**config.mk**
```make
export PLATFORM = ihp-sg13g2
export DESIGN_NAME = startup_seq
export DESIGN_NICKNAME = d
export VERILOG_FILES = /design/src/rtl/startup_seq_pkg.sv /design/src/rtl/sync_bit.sv /design/src/rtl/startup_seq.sv
export SDC_FILE = /design/constraint.sdc
export NUM_CORES = 1
export LEC_CHECK = 0
export ABC_AREA = 1
export BUFFER_PORTS_ARGS = -buffer_cell sg13g2_buf_2
export CELL_PAD_IN_SITES_DETAIL_PLACEMENT = 1
export CELL_PAD_IN_SITES_GLOBAL_PLACEMENT = 1
export CORE_MARGIN = 18
export CORE_UTILIZATION = 45
export DETAILED_ROUTE_END_ITERATION = 16
export GPL_TIMING_DRIVEN = 0
export PLACE_DENSITY = 0.93
export SLEW_MARGIN = 10
export SYNTH_ARGS = -nofsm -noshare
export SYNTH_HDL_FRONTEND = slang
export SYNTH_HIERARCHICAL = 1
export SYNTH_SLANG_ARGS = --single-unit
```
**constraint.sdc**
```tcl
create_clock -name CLK -period 1.52 [get_ports CLK]
set_clock_uncertainty 0.2 [all_clocks]
set_input_delay 0.228 -clock CLK [delete_from_list [all_inputs] [get_ports CLK]]
set_output_delay 0.228 -clock CLK [all_outputs]
set_load 0.01 [all_outputs]
```
**src/rtl/startup_seq_pkg.sv**
```systemverilog
// Shared types for the startup release sequencer: FSM state encoding and debug STATE width.
package startup_seq_pkg;

  localparam int unsigned STATE_W = 3;

  typedef enum logic [STATE_W-1:0] {
    StWaitEos  = 3'd0,
    StGtsRel   = 3'd1,
    StChRel    = 3'd2,
    StRun      = 3'd3,
    StShutdown = 3'd4,
    StAck      = 3'd5
  } state_e;

endpackage

```
**src/rtl/sync_bit.sv**
```systemverilog
// Multi-flop synchronizer for a single asynchronous level input.
module sync_bit #(
  parameter int unsigned STAGES = 2
) (
  input  logic clk,
  input  logic rst,
  input  logic d,
  output logic q
);

  logic [STAGES-1:0] ff;

  always_ff @(posedge clk or posedge rst) begin
    if (rst) begin
      ff <= '0;
    end else begin
      ff <= {ff[STAGES-2:0], d};
    end
  end

  assign q = ff[STAGES-1];

endmodule

```
**src/rtl/startup_seq.sv**
```systemverilog
// Startup release sequencer: releases GTS then per-channel user resets after EOS.
// Optional PREQ shutdown/acknowledge handshake is built when STARTUP_SEQ_PREQ_EN is defined.
module startup_seq
  import startup_seq_pkg::*;
#(
  parameter int unsigned NUM_CH      = 4,
  parameter int unsigned STAGGER_CYC = 16,
  parameter int unsigned SYNC_STAGES = 2
) (
  input  logic               CLK,
  input  logic               RST,
  input  logic               EOS,
  input  logic               PREQ,
  input  logic               HOLD,
  output logic               GTS,
  output logic               USRDONEO,
  output logic               USRDONETS,
  output logic [NUM_CH-1:0]  CH_RST,
  output logic               PACK,
  output logic               READY,
  output logic [STATE_W-1:0] STATE
);

  localparam int unsigned CNT_W = $clog2(STAGGER_CYC + 1);
  localparam int unsigned IDX_W = $clog2(NUM_CH) + 1;
  localparam logic [CNT_W-1:0]  CNT_LAST = CNT_W'(STAGGER_CYC - 1);
  localparam logic [IDX_W-1:0]  IDX_ALL  = IDX_W'(NUM_CH);
  localparam logic [NUM_CH-1:0] CH_ONE   = NUM_CH'(1);
  localparam logic [NUM_CH-1:0] CH_TOP   = CH_ONE << (NUM_CH - 1);

  state_e             state_q, state_d;
  logic [CNT_W-1:0]   cnt_q, cnt_d;
  logic [IDX_W-1:0]   idx_q, idx_d;
  logic               gts_q, gts_d;
  logic               doneo_q, doneo_d;
  logic               donets_q, donets_d;
  logic [NUM_CH-1:0]  ch_rst_q, ch_rst_d;
  logic               ready_q, ready_d;
  logic               eos_s;
  logic               step_done;
  logic               go_idle;

  sync_bit #(.STAGES(SYNC_STAGES)) u_sync_eos (
    .clk (CLK),
    .rst (RST),
    .d   (EOS),
    .q   (eos_s)
  );

`ifdef STARTUP_SEQ_PREQ_EN
  logic preq_s;
  logic pack_q, pack_d;

  sync_bit #(.STAGES(SYNC_STAGES)) u_sync_preq (
    .clk (CLK),
    .rst (RST),
    .d   (PREQ),
    .q   (preq_s)
  );

  always_ff @(posedge CLK or posedge RST) begin
    if (RST) begin
      pack_q <= 1'b0;
    end else begin
      pack_q <= pack_d;
    end
  end

  assign PACK = pack_q;
`else
  logic unused_preq;
  assign unused_preq = PREQ;
  assign PACK        = 1'b0;
`endif

  assign step_done = (cnt_q == CNT_LAST);

  always_comb begin
    state_d  = state_q;
    cnt_d    = cnt_q;
    idx_d    = idx_q;
    gts_d    = gts_q;
    doneo_d  = doneo_q;
    donets_d = donets_q;
    ch_rst_d = ch_rst_q;
    ready_d  = ready_q;
    go_idle  = 1'b0;
`ifdef STARTUP_SEQ_PREQ_EN
    // PACK is only ever raised in StAck; it drops whenever the request goes away.
    pack_d   = pack_q & preq_s;
`endif
    case (state_q)
      StWaitEos: begin
        if (eos_s && !HOLD) begin
          state_d = StGtsRel;
          gts_d   = 1'b0;
          cnt_d   = '0;
        end
      end
      StGtsRel: begin
        if (!HOLD) begin
          if (step_done) begin
            state_d  = StChRel;
            cnt_d    = '0;
            idx_d    = IDX_W'(1);
            ch_rst_d = ch_rst_q & ~CH_ONE;
          end else begin
            cnt_d = cnt_q + 1'b1;
          end
        end
      end
      StChRel: begin
        // idx_q is the next channel to release; IDX_ALL means all are out.
        if (!HOLD) begin
          if (step_done) begin
            cnt_d = '0;
            if (idx_q == IDX_ALL) begin
              state_d  = StRun;
              ready_d  = 1'b1;
              doneo_d  = 1'b1;
              donets_d = 1'b0;
            end else begin
              ch_rst_d = ch_rst_q & ~(CH_ONE << idx_q);
              idx_d    = idx_q + 1'b1;
            end
          end else begin
            cnt_d = cnt_q + 1'b1;
          end
        end
      end
      StRun: begin
`ifdef STARTUP_SEQ_PREQ_EN
        if (preq_s) begin
          state_d  = StShutdown;
          ready_d  = 1'b0;
          doneo_d  = 1'b0;
          donets_d = 1'b1;
          ch_rst_d = ch_rst_q | CH_TOP;
          idx_d    = IDX_W'(NUM_CH - 1);
          cnt_d    = '0;
        end
`endif
      end
`ifdef STARTUP_SEQ_PREQ_EN
      StShutdown: begin
        // idx_q counts channels still released, highest index reasserted first.
        if (step_done) begin
          cnt_d = '0;
          if (idx_q == '0) begin
            state_d = StAck;
            gts_d   = 1'b1;
            pack_d  = preq_s;
          end else begin
            ch_rst_d = ch_rst_q | (CH_ONE << (idx_q - 1'b1));
            idx_d    = idx_q - 1'b1;
          end
        end else begin
          cnt_d = cnt_q + 1'b1;
        end
      end
      StAck: begin
        pack_d = preq_s;
        if (!preq_s) begin
          go_idle = 1'b1;
        end
      end
`endif
      default: go_idle = 1'b1;
    endcase

    // Loss of EOS outranks HOLD and PREQ; PACK keeps its own handshake.
    if (go_idle || (state_q != StWaitEos && !eos_s)) begin
      state_d  = StWaitEos;
      cnt_d    = '0;
      idx_d    = '0;
      gts_d    = 1'b1;
      doneo_d  = 1'b0;
      donets_d = 1'b1;
      ch_rst_d = '1;
      ready_d  = 1'b0;
    end
  end

  always_ff @(posedge CLK or posedge RST) begin
    if (RST) begin
      state_q  <= StWaitEos;
      cnt_q    <= '0;
      idx_q    <= '0;
      gts_q    <= 1'b1;
      doneo_q  <= 1'b0;
      donets_q <= 1'b1;
      ch_rst_q <= '1;
      ready_q  <= 1'b0;
    end else begin
      state_q  <= state_d;
      cnt_q    <= cnt_d;
      idx_q    <= idx_d;
      gts_q    <= gts_d;
      doneo_q  <= doneo_d;
      donets_q <= donets_d;
      ch_rst_q <= ch_rst_d;
      ready_q  <= ready_d;
    end
  end

  assign GTS       = gts_q;
  assign USRDONEO  = doneo_q;
  assign USRDONETS = donets_q;
  assign CH_RST    = ch_rst_q;
  assign READY     = ready_q;
  assign STATE     = state_q;

endmodule

```
# Word level (Yosys, flattened, before mapping)
# Cells that the tools add are included.
# Widths: inputs -> output; s select.
# op_classes
addsub	2
eq_ne	16
shifts	1
muxes	41
bitwise_logic	2
n_reduce_logical	23
# op_table
cell	n
$mux 3	13
$ne 3x3->1 const B	7
$mux 5	4
$mux 1	16
$mux 4	4
$pmux 5 s2	1
$reduce_bool 2->1	5
$pmux 3 s3	1
$reduce_bool 3->1	3
$pmux 4 s2	1
$reduce_and 7->1	1
$eq 3x2->1 const B	2
$pmux 3 s2	1
$reduce_and 6->1	1
$add 5x1->5 const B	1
$eq 5x4->1 const B	1
$reduce_and 5->1	1
$and 4x4->4	1
$ne 2x1->1 const B	2
$not 4->4	1
$reduce_and 4->1	1
$reduce_bool 4->1	1
$reduce_or 4->1	1
$shl 1x3->4 const A	1
other kinds (12)	14
# totals
reg_bits	20
out_inout_bits	12
word_cells	94

# Longest topological paths before layout
# Gate-level depths: netlist (run 1).
# logic_depth
depth_word	8
depth_mapped	8
ltp_nobuf	8

# Modules after synthesis
# The synthesis (run 1) kept the hierarchy.
# modules_own_cells
mod	n_inst	cells_each	area_per_inst_um2
startup_seq	1	136	1787.1
sync_bit	1	3	105.2

# Worst setup path after synthesis (run 1)
# OpenSTA, ideal clock, no wires.
# synth_timing
path_kind	reg2reg
start	reg state_q[1], in the netlist STATE[1]
end	reg idx_q[0]
setup_time_ps	120
arrival_time_ps	764
setup_slack_ps	437
stages_incl_launch_ff	6
synth_period_minus_slack_ps	1083
path_cell_list	dfrbpq_1 -> nand2_2 -> o21ai_1 -> nand2_2 -> nand2_1 -> nand2_1
# synth_via
elab_chain_cells	6
elab_cells_between_ends	18
cone_classes	eq/ne (8); mux (3); reduce/logical (7)
# synth_lines
element	line_no	text
start, declared	startup_seq.sv:31	state_e state_q, state_d;
start signal, assigned	startup_seq.sv:186	state_q <= StWaitEos;
start signal, assigned	startup_seq.sv:195	state_q <= state_d;
$eq 3x2->1, or another cell as far along	startup_seq.sv:92	case (state_q)
$reduce_or 4->1 (no line)	n/a	
$mux 1	startup_seq.sv:92	
$logic_or 1x1->1	startup_seq.sv:172	if (go_idle || (state_q != StWaitEos && !eos_s)) begin
$ne 3x3->1 (no line) / $reduce_bool 3->1 (equally long branches)	n/a	
$reduce_and 6->1 (no line)	n/a	
end signal, assigned	startup_seq.sv:197	idx_q <= idx_d;
end, declared	startup_seq.sv:33	logic [IDX_W-1:0] idx_q, idx_d;
# Several ways; a longest one is shown, not always the timed one.
# A chain may end at the register's enable or synchronous reset.

# Worst setup path in the final report (run 1)
# layout_timing
start	reg state_q[1], in the netlist STATE[1]
end	reg cnt_q[0]
# layout_via
elab_chain_cells	6
elab_cells_between_ends	16
cone_classes	eq/ne (5); mux (3); reduce/logical (8)
# layout_lines
element	line_no	text
$eq 3x2->1, or another cell as far along	startup_seq.sv:92	
$reduce_or 4->1 (no line)	n/a	
$mux 1	startup_seq.sv:92	
$logic_or 1x1->1	startup_seq.sv:172	
$ne 3x2->1 (no line), or another cell as far along	n/a	
$reduce_and 3->1 (no line)	n/a	
end signal, assigned	startup_seq.sv:196	cnt_q <= cnt_d;
end, declared	startup_seq.sv:32	logic [CNT_W-1:0] cnt_q, cnt_d;
# Several ways; a longest one is shown, not always the timed one.

==> reports/summary.txt, run 1 <==
Required time worst endpoint: 1390 ps
Tmin final: 1360 ps
Slowest stage cell, crit path: dfrbpq_1
Depth of the most critical reg-to-reg path: 7
Post-synth top area cell: dfrbpq_1
Final setup viols: 0
# DRC: 0
Tcrit/Tclk final: 89.2%
Final hold violation count: 0
Hold WC Path Type: reg -> reg
Fmax: 0.738 GHz
Cell count after synthesis: 139
Cell area after synthesis: 0.00189 mm2
Die H: 101 um
Clock share of power: 13.3%
Die width: 101 um
Crit end category: flop
Tapcell Cnt: 0
Synth top area share: 49.2%
Synth top area cells: dfrbpq_1, nand2_1, nand3_1
Cell mode on critical path: nand2_1
Nets@finish: 169
Arrival @ worst endpoint: 1220 ps
Final worst slack: 164 ps
Crit path max fanout: 8
Worst-path cell chain: inv_1, nand2_1, nand2_2, buf_1, o21ai_1, nand2_1, nor2b_1
CTS root buffer: buf_2
CTS tree: done
Distinct cells, synth: 19
Row count: 16
Share of cells above drive strength 1: 16.6%
Hold Crit Start: u_sync_eos/ff[0]$_DFF_PP0_
Iteration-0 DRC count of the detailed router: 95
Worst r2r src: STATE[1]$_DFFE_PP0P_
DR vias/cell: 5.76
Total Power: 1.32 mW
GRT overflow: 0
Family with the most delay on the worst path: simple AND/OR/NAND/NOR gates
Synth-to-Final Area Change: 11.3%
Total Wirelength: 3.61 mm
Vias in the first global route: 1020
Max_slew headroom: 87.9%
Levels on crit path: 7
H-tree Lvls: 2
Drt wl/cell: 22.2 um
Clock slew seen by the registers of the worst setup and hold paths: 50 ps
GRT Total Usage: 5.70%
Drt first pass iters: 4
RSZ-0062 raised after global routing: no
Int Power: 960 uW
Ys Warns: 4
Switching portion of total power: 27.3%
Cts hold-fix bufs: 1
Post-CTS setup repair buffer count: 0
N_diodes: 0
Detail Placement HPWL: 2.84 mm
Seq pwr share: 63.9%
Fin util: 54.2%
DP Worst Slack: 162 ps
Wl on Metal2: 2.09 mm
Initial antenna violation count: 0
Starting density of the core: 48.6%
Sequential share of the synthesized area: 49.2%
Hold Path Depth: 0
Setup TNS Final: 0 ps
CTS max path bufs: 2
CTS resizes: 0
Max_cap viols: 0
Transition time of the tightest slew-check pin: 303 ps
Filler Cell Count: 291
IO Pins: 17
Syn avg cell area: 13.6 um2
Sw Pwr: 360 uW
Critical Path Start: STATE[1]$_DFFE_PP0P_
#FFs+latches synth: 19
Outcome: finished, final reports clean
Die area: 0.0102 mm2
Critical path buffer and inverter count: 2
Worst vdd ir: 5.56 mV
Core Area: 0.00389 mm2
Worst setup path class: reg -> reg
# port buffers: 13
First-pass GRT wire length: 6.41 mm
Global placement routability congestion: 0.479
Logic pwr share: 22.8%
Antenna-violating nets left: 0
Max-fanout violation count: 0
Metal4 wire length: 86 um
Power density cells: 627 mW/mm2
Largest net degree at the start of global routing: 9
Num CTS Buffers: 5
Worst-Skew Late Latency: 200 ps
Metal3 WL post-DR: 1.44 mm
Worst path max stage delay: 250 ps
CTS sink cnt: 19
Max Slew Vio Count: 0
Detailed-route via count: 939
Startpoint Class: flop
Static leakage: 102 nW
[path summary, 6_finish.rpt]
check                                             end  slack (ps)
setup / recovery                 cnt_q[0]$_DFFE_PP0P_         160
hold reg to reg            u_sync_eos/ff[1]$_DFF_PP0_           6
setup reg to reg                 cnt_q[0]$_DFFE_PP0P_         160
hold / removal             u_sync_eos/ff[1]$_DFF_PP0_           6
max in group asynchronous        idx_q[0]$_DFFE_PP0P_         690
min in group asynchronous  u_sync_eos/ff[0]$_DFF_PP0_          50
[worst register-to-register path: stages (launching register included)]
cell and delay (ps):
dfrbpq_1 250, inv_1 70, nand2_1 100, nand2_2 60, buf_1 170, o21ai_1 200
nand2_1 90, nor2b_1 100
[metal layers]
layer   share of wire [%]  track usage [%]  vias to the layer above
Metal2                 58             15.6                      420
Metal3                 40             8.22                       16
Metal5                  0                0                        -
Metal1                  -                -                      503
Metal4                2.4                0                        0
[power groups by stage]
stage,Sequential [mW],Combinational [mW],Clock (mW)
global route,0.854,0.346,0.204
finish,0.844,0.301,0.175
floorplan,0.843,0.203,0
global placement,0.851,0.274,0
CTS,0.843,0.303,0.183
detailed placement,0.855,0.301,0
[stage by stage]
stage	instance area (um2)	hold slack, ps	std cells
final	2110	6.17	163
after global placement	2020	-13.3	153
after detailed placement	2040	-5.76	156
after global routing	2110	15.6	163
after CTS	2110	9.89	163
after floorplan	1900	-16.4	140
[cell usage after synthesis (all sizes together)]
cell    number
a21oi        7
a22oi        1
and2         1
buf          3
dfrbpq      19
inv         21
nand2       40
nand3       16
nand3b       1
nand4        3
nor2        14
nor2b        3
nor3         4
o21ai        5
tielo        1
[layout make-up]
| type | instances | area [um2] | area share (%) |
|---|---|---|---|
| Buffer | 3 | 21.8 | 1.03 |
| Clock buffer | 5 | 45.4 | 2.15 |
| Clock inverter | 1 | 5.44 | 0.258 |
| Inverter | 21 | 122 | 5.77 |
| Multi-Input combinational cell | 95 | 811 | 38.5 |
| Sequential cell | 19 | 931 | 44.2 |
| Tie cell | 2 | 14.5 | 0.689 |
| Timing Repair Buffer | 17 | 156 | 7.41 |
[cells by family after synthesis]
family                 after synthesis  synth area share [%]
flip-flops                          19                  49.2
AND/OR/NAND/NOR                     82                  36.5
buffers and inverters               24                  7.57
other                                1                 0.384
AO/OA/AOI/OAI                       13                  6.33
[layout by cell type (no fill, tap or decap), types with 4 or more instances in the layout]
master	netlist	routed
a21oi_1	7	7
buf_1	3	6
buf_2	0	18
dfrbpq_1	19	19
inv_1	19	20
nand2_1	36	36
nand2_2	4	4
nand3_1	16	16
nor2_1	14	14
o21ai_1	5	5
[registers in the layout (all words and copies together), names as in the netlist]
signal / cells
u_sync_eos/ff: 2
idx_q: 3
cnt_q: 5
READY: 1
CH_RST: 4
USRDONETS: 1
GTS: 1
STATE: 2
(Power assumes the default switching activity.)
==> run 2: changes to the inputs <==
- HOLD_SLACK_MARGIN: unset -> 0.05
- RECOVER_POWER: unset -> 25
==> reports/summary.txt, run 2 (synthesized netlist as in run 1, its figures left out) <==
Final worst slack: 146 ps (-18.3 ps)
GRT Total Usage: 5.73% (+0.030 points)
Final setup viols: 0 (unchanged)
Total Wirelength: 3.64 mm (+0.66%)
Iteration-0 DRC count of the detailed router: 106 (+12%)
Initial antenna violation count: 0 (unchanged)
Max_cap viols: 0 (unchanged)
CTS root buffer: buf_2
Hold WC Path Type: in -> reg
DP Worst Slack: 162 ps (unchanged)
Most frequent cells in the layout: nand2_1, inv_1, dfrbpq_1
Fmax: 0.728 GHz (-1.3%)
Row count: 16 (unchanged)
Num CTS Buffers: 5 (unchanged)
H-tree Lvls: 2 (unchanged)
Die H: 101 um (unchanged)
Setup TNS Final: 0 ps (unchanged)
Transition time of the tightest slew-check pin: 299 ps (-4.40 ps)
Crit path max fanout: 8 (unchanged)
IO Pins: 17 (unchanged)
Total Power: 1.32 mW (-0.18%)
GRT overflow: 0 (unchanged)
Core Area: 0.00389 mm2 (unchanged)
First-pass GRT wire length: 6.44 mm (+0.44%)
Starting density of the core: 48.6% (unchanged)
Drt first pass iters: 4 (unchanged)
Worst-Skew Late Latency: 200 ps (about the same)
DR vias/cell: 5.81 (+0.89%)
# port buffers: 13 (unchanged)
Largest Register: cnt_q
Power density cells: 620 mW/mm2 (-1.0%)
Static leakage: 100 nW (-1.3%)
Largest register FFs: 5 (unchanged)
Largest net degree at the start of global routing: 9 (unchanged)
Commonest non-fill, non-tap cell in the layout: nand2_1
CTS max path bufs: 2 (unchanged)
Share of cells above drive strength 1: 11.5% (-5.0 points)
Detail Placement HPWL: 2.84 mm (unchanged)
Required time worst endpoint: 1390 ps (about the same)
Tapcell Cnt: 0 (unchanged)
Synth-to-Final Area Change: 12.3%
# DRC: 0 (unchanged)
Drt wl/cell: 22.0 um (-0.56%)
Outcome: finished, final reports clean
N_diodes: 0 (unchanged)
Detailed-route via count: 959 (+2.1%)
Global placement routability congestion: 0.479 (unchanged)
Post-CTS setup repair buffer count: 0 (unchanged)
Worst vdd ir: 5.62 mV (+1.0%)
Startpoint Class: flop
Worst setup path class: reg -> reg
Max Slew Vio Count: 0 (unchanged)
Vias in the first global route: 1026 (+0.59%)
Final hold violation count: 0 (unchanged)
Clock slew seen by the registers of the worst setup and hold paths: 50 ps (about the same)
Tmin final: 1370 ps (+18.3 ps)
RSZ-0062 raised after global routing: no
Die area: 0.0102 mm2 (unchanged)
Antenna-violating nets left: 0 (unchanged)
Nets@finish: 171 (+1.2%)
Tcrit/Tclk final: 90.4% (+1.2 points)
Max_slew headroom: 88.1% (+0.18 points)
Arrival @ worst endpoint: 1240 ps (+20 ps)
CTS tree: done
Max-fanout violation count: 0 (unchanged)
Crit end category: flop
Die width: 101 um (unchanged)
CTS sink cnt: 19 (unchanged)
-- run 2: cell count changes in the layout (fill, tap and decap cells not counted), sizes merged --
cell,delta
dlygate4sd3,+2
-- run 2: final cells by class --
class	instances	area, um2
buffer	3	21.8
clock buffer	5	45.4
clock inverter	1	5.44
fill	293	1770
inverter	21	120
multi-input combinational	95	811
sequential	19	931
tie	2	14.5
timing repair buffer	19	176
-- run 2: stage by stage --
step / util [%] / hold slack (ps) / area (um2) / instances
final: 54.6 / 79.9 / 2120 / 165
after global routing: 54.6 / 101 / 2120 / 165
after CTS: 55.0 / 75.8 / 2140 / 165
after detailed placement: 52.4 / -5.76 / 2040 / 156
after global placement: 51.9 / -13.3 / 2020 / 153
after floorplan: - / -16.4 / 1900 / 140
-- run 2: critical path, stage by stage (launching register included) --
cell and delay, ps:
dfrbpq_1 250, inv_1 70, nand2_1 100, nand2_2 60, buf_1 170, o21ai_1 210, nand2_1 90, nor2b_1 110
-- run 2: repair_timing --
item,4_1_cts,5_1_grt
resized for setup,0,0
hold buffers,3,0
endpoints found under the hold margin,4,0
-- run 2: final timing paths --
kind / start / end / slack [ps] / cells past startpoint
min in group asynchronous: RST / u_sync_eos/ff[1]$_DFF_PP0_ / 460 / 3
max in group asynchronous: RST / idx_q[0]$_DFFE_PP0P_ / 300 / 4
worst max-delay path: STATE[1]$_DFFE_PP0P_ / cnt_q[0]$_DFFE_PP0P_ / 150 / 7
worst min-delay path: HOLD / cnt_q[2]$_DFFE_PP0P_ / 80 / 4
worst min register to register: cnt_q[4]$_DFFE_PP0P_ / cnt_q[4]$_DFFE_PP0P_ / 80 / 1
worst max register to register: STATE[1]$_DFFE_PP0P_ / cnt_q[0]$_DFFE_PP0P_ / 150 / 7
-- run 2: metal layers --
metal | track usage, % | wire length [um]
Metal5 | 0 | 0
Metal3 | 8.15 | 1430
Metal2 | 15.8 | 2130
Metal4 | 0 | 77
-- run 2: report_power, final --
| part | internal [mW] | switching (mW) |
|---|---|---|
| registers | 0.785 | 0.0588 |
| logic | 0.104 | 0.194 |
| clock network | 0.0674 | 0.108 |
==> run 3: changes to the inputs <==
--- a/config.mk
+++ b/config.mk
@@ -12,3 +12,3 @@
 export CORE_MARGIN = 18
-export CORE_UTILIZATION = 45
+export CORE_UTILIZATION = 40
 export DETAILED_ROUTE_END_ITERATION = 16
@@ -16,3 +16,3 @@
 export HOLD_SLACK_MARGIN = 0.05
-export PLACE_DENSITY = 0.93
+export PLACE_DENSITY = 0.85
 export RECOVER_POWER = 25
==> constraint.sdc (replaced) <==
create_clock -name CLK -period 1.52 [get_ports CLK]
set_clock_uncertainty 0.2 [all_clocks]
set_input_delay 0.456 -clock CLK [delete_from_list [all_inputs] [get_ports CLK]]
set_output_delay 0.456 -clock CLK [all_outputs]
set_load 0.01 [all_outputs]
==> reports/summary.txt, run 3 (synthesized netlist as in run 1, its figures left out) <==
CTS root buffer: buf_2
Share of cells above drive strength 1: 15.3% (+3.8 points)
Most frequent cells in the layout: nand2_1, inv_1, dfrbpq_1
Area of the multi-input gates: 811 um2 (unchanged)
Fmax: 0.738 GHz (+1.4%)
Power density cells: 628 mW/mm2 (+1.2%)
Die area: 0.0110 mm2 (+7.9%)
Tmin final: 1360 ps (-19.1 ps)
Hold WC Path Type: reg -> reg
Detail Placement HPWL: 2.85 mm (+0.42%)
FF/Latch Area: 931 um2 (unchanged)
Synth-to-Final Area Change: 11.1%
Vias in the first global route: 991 (-3.4%)
H-tree Lvls: 2 (unchanged)
Final setup viols: 0 (unchanged)
Setup TNS Final: 0 ps (unchanged)
# DRC: 0 (unchanged)
Filler Cell Count: 331 (+13%)
# port buffers: 13 (unchanged)
Max_cap viols: 0 (unchanged)
Crit path max fanout: 8 (unchanged)
Final hold violation count: 0 (unchanged)
Total Power: 1.32 mW (+0.18%)
Starting density of the core: 43.2% (-5.4 points)
Uppermost layer routed: Metal5
Commonest non-fill, non-tap cell in the layout: nand2_1
Worst-Skew Late Latency: 200 ps (about the same)
First-pass GRT wire length: 6.16 mm (-4.2%)
Worst-path cell chain: inv_1, nand2_1, nand2_2, buf_1, o21ai_1, and2_1, nor2_1
Transition time of the tightest slew-check pin: 276 ps (-23.0 ps)
Tcrit/Tclk final: 89.2% (-1.3 points)
Core Area: 0.00438 mm2 (+13%)
Slowest stage cell, crit path: dfrbpq_1
Startpoint Class: flop
Initial antenna violation count: 0 (unchanged)
DR vias/cell: 5.76 (-0.88%)
GRT Total Usage: 5.21% (-0.51 points)
Metal4 wire length: 137 um (+78%)
Arrival @ worst endpoint: 1230 ps (about the same)
IO Pins: 17 (unchanged)
Static leakage: 132 nW (+31%)
Die width: 105 um (+3.9%)
Outcome: finished, final reports clean
Required time worst endpoint: 1390 ps (about the same)
Max_slew headroom: 89.0% (+0.92 points)
Largest net degree at the start of global routing: 9 (unchanged)
GRT overflow: 0 (unchanged)
Family with the most delay on the worst path: simple AND/OR/NAND/NOR gates
Worst vdd ir: 5.58 mV (-0.64%)
Largest register FFs: 5 (unchanged)
RSZ-0062 raised after global routing: no
Row count: 17 (+1)
Metal3 WL post-DR: 1.39 mm (-2.7%)
CTS max path bufs: 2 (unchanged)
Iteration-0 DRC count of the detailed router: 82 (-23%)
Antenna-violating nets left: 0 (unchanged)
Worst path max stage delay: 250 ps (about the same)
Drt first pass iters: 4 (unchanged)
CTS tree: done
Global placement routability congestion: 0.451 (-5.7%)
Num CTS Buffers: 5 (unchanged)
Max Slew Vio Count: 0 (unchanged)
Critical path buffer and inverter count: 2 (unchanged)
Total Wirelength: 3.64 mm (+0.11%)
Nets@finish: 169 (-1.2%)
Drt wl/cell: 22.3 um (+1.3%)
Max-fanout violation count: 0 (unchanged)
Wl on Metal2: 2.11 mm (-0.89%)
CTS sink cnt: 19 (unchanged)
Detailed-route via count: 939 (-2.1%)
N_diodes: 0 (unchanged)
Crit end category: flop
Die H: 105 um (+3.9%)
Worst setup path class: reg -> reg
Largest Register: cnt_q
Clock slew seen by the registers of the worst setup and hold paths: 60 ps (about the same)
Tapcell Cnt: 0 (unchanged)
CTS resizes: 0 (unchanged)
run 3: area by class of cell:
class | instances | area share (%)
Buffer | 3 | 1.04
Timing Repair Buffer | 17 | 7.33
Multi-Input combinational cell | 95 | 38.6
Inverter | 21 | 5.69
Sequential cell | 19 | 44.3
Tie cell | 2 | 0.690
Clock inverter | 1 | 0.259
Clock buffer | 5 | 2.16
run 3: power by group:
group	switching (mW)	total (mW)	internal [mW]
Clock	0.111	0.179	0.0675
Sequential	0.0628	0.848	0.785
Combinational	0.187	0.294	0.107
Total	0.361	1.32	0.959
run 3: timing repair:
item / CTS / global route
setup buffers: 0 / 0
hold endpoints to repair: 1 / 0
hold buffers: 1 / 0
setup endpoints to repair: 0 / 0
run 3: final timing paths:
kind | cells past startpoint | startpoint | to | slack [ps]
hold / removal | 1 | cnt_q[4]$_DFFE_PP0P_ | cnt_q[4]$_DFFE_PP0P_ | 90
hold reg to reg | 1 | cnt_q[4]$_DFFE_PP0P_ | cnt_q[4]$_DFFE_PP0P_ | 90
setup / recovery | 7 | STATE[1]$_DFFE_PP0P_ | cnt_q[3]$_DFFE_PP0P_ | 160
max in group asynchronous | 3 | RST | READY$_DFFE_PP0P_ | 480
min in group asynchronous | 2 | RST | u_sync_eos/ff[1]$_DFF_PP0_ | 290
setup reg to reg | 7 | STATE[1]$_DFFE_PP0P_ | cnt_q[3]$_DFFE_PP0P_ | 160
run 3: per-layer routing:
metal / track usage, % / up-vias
Metal5: 0 / -
Metal4: 0.312 / 2
Metal3: 6.81 / 16
Metal2: 14.8 / 422
Metal1: - / 499
run 3: through the flow:
step	cells	hold slack, ps	setup WS [ps]	utilization, %	instance area [um2]
2_1_floorplan	140	-16.4	288	-	1900
3_3_place_gp	153	-12.8	67.6	46.1	2020
3_5_place_dp	156	-8.59	31.4	46.6	2040
4_1_cts	163	90.2	159	48.1	2110
5_1_grt	163	99.3	29.7	48.0	2100
6_report	163	86.4	165	48.0	2100
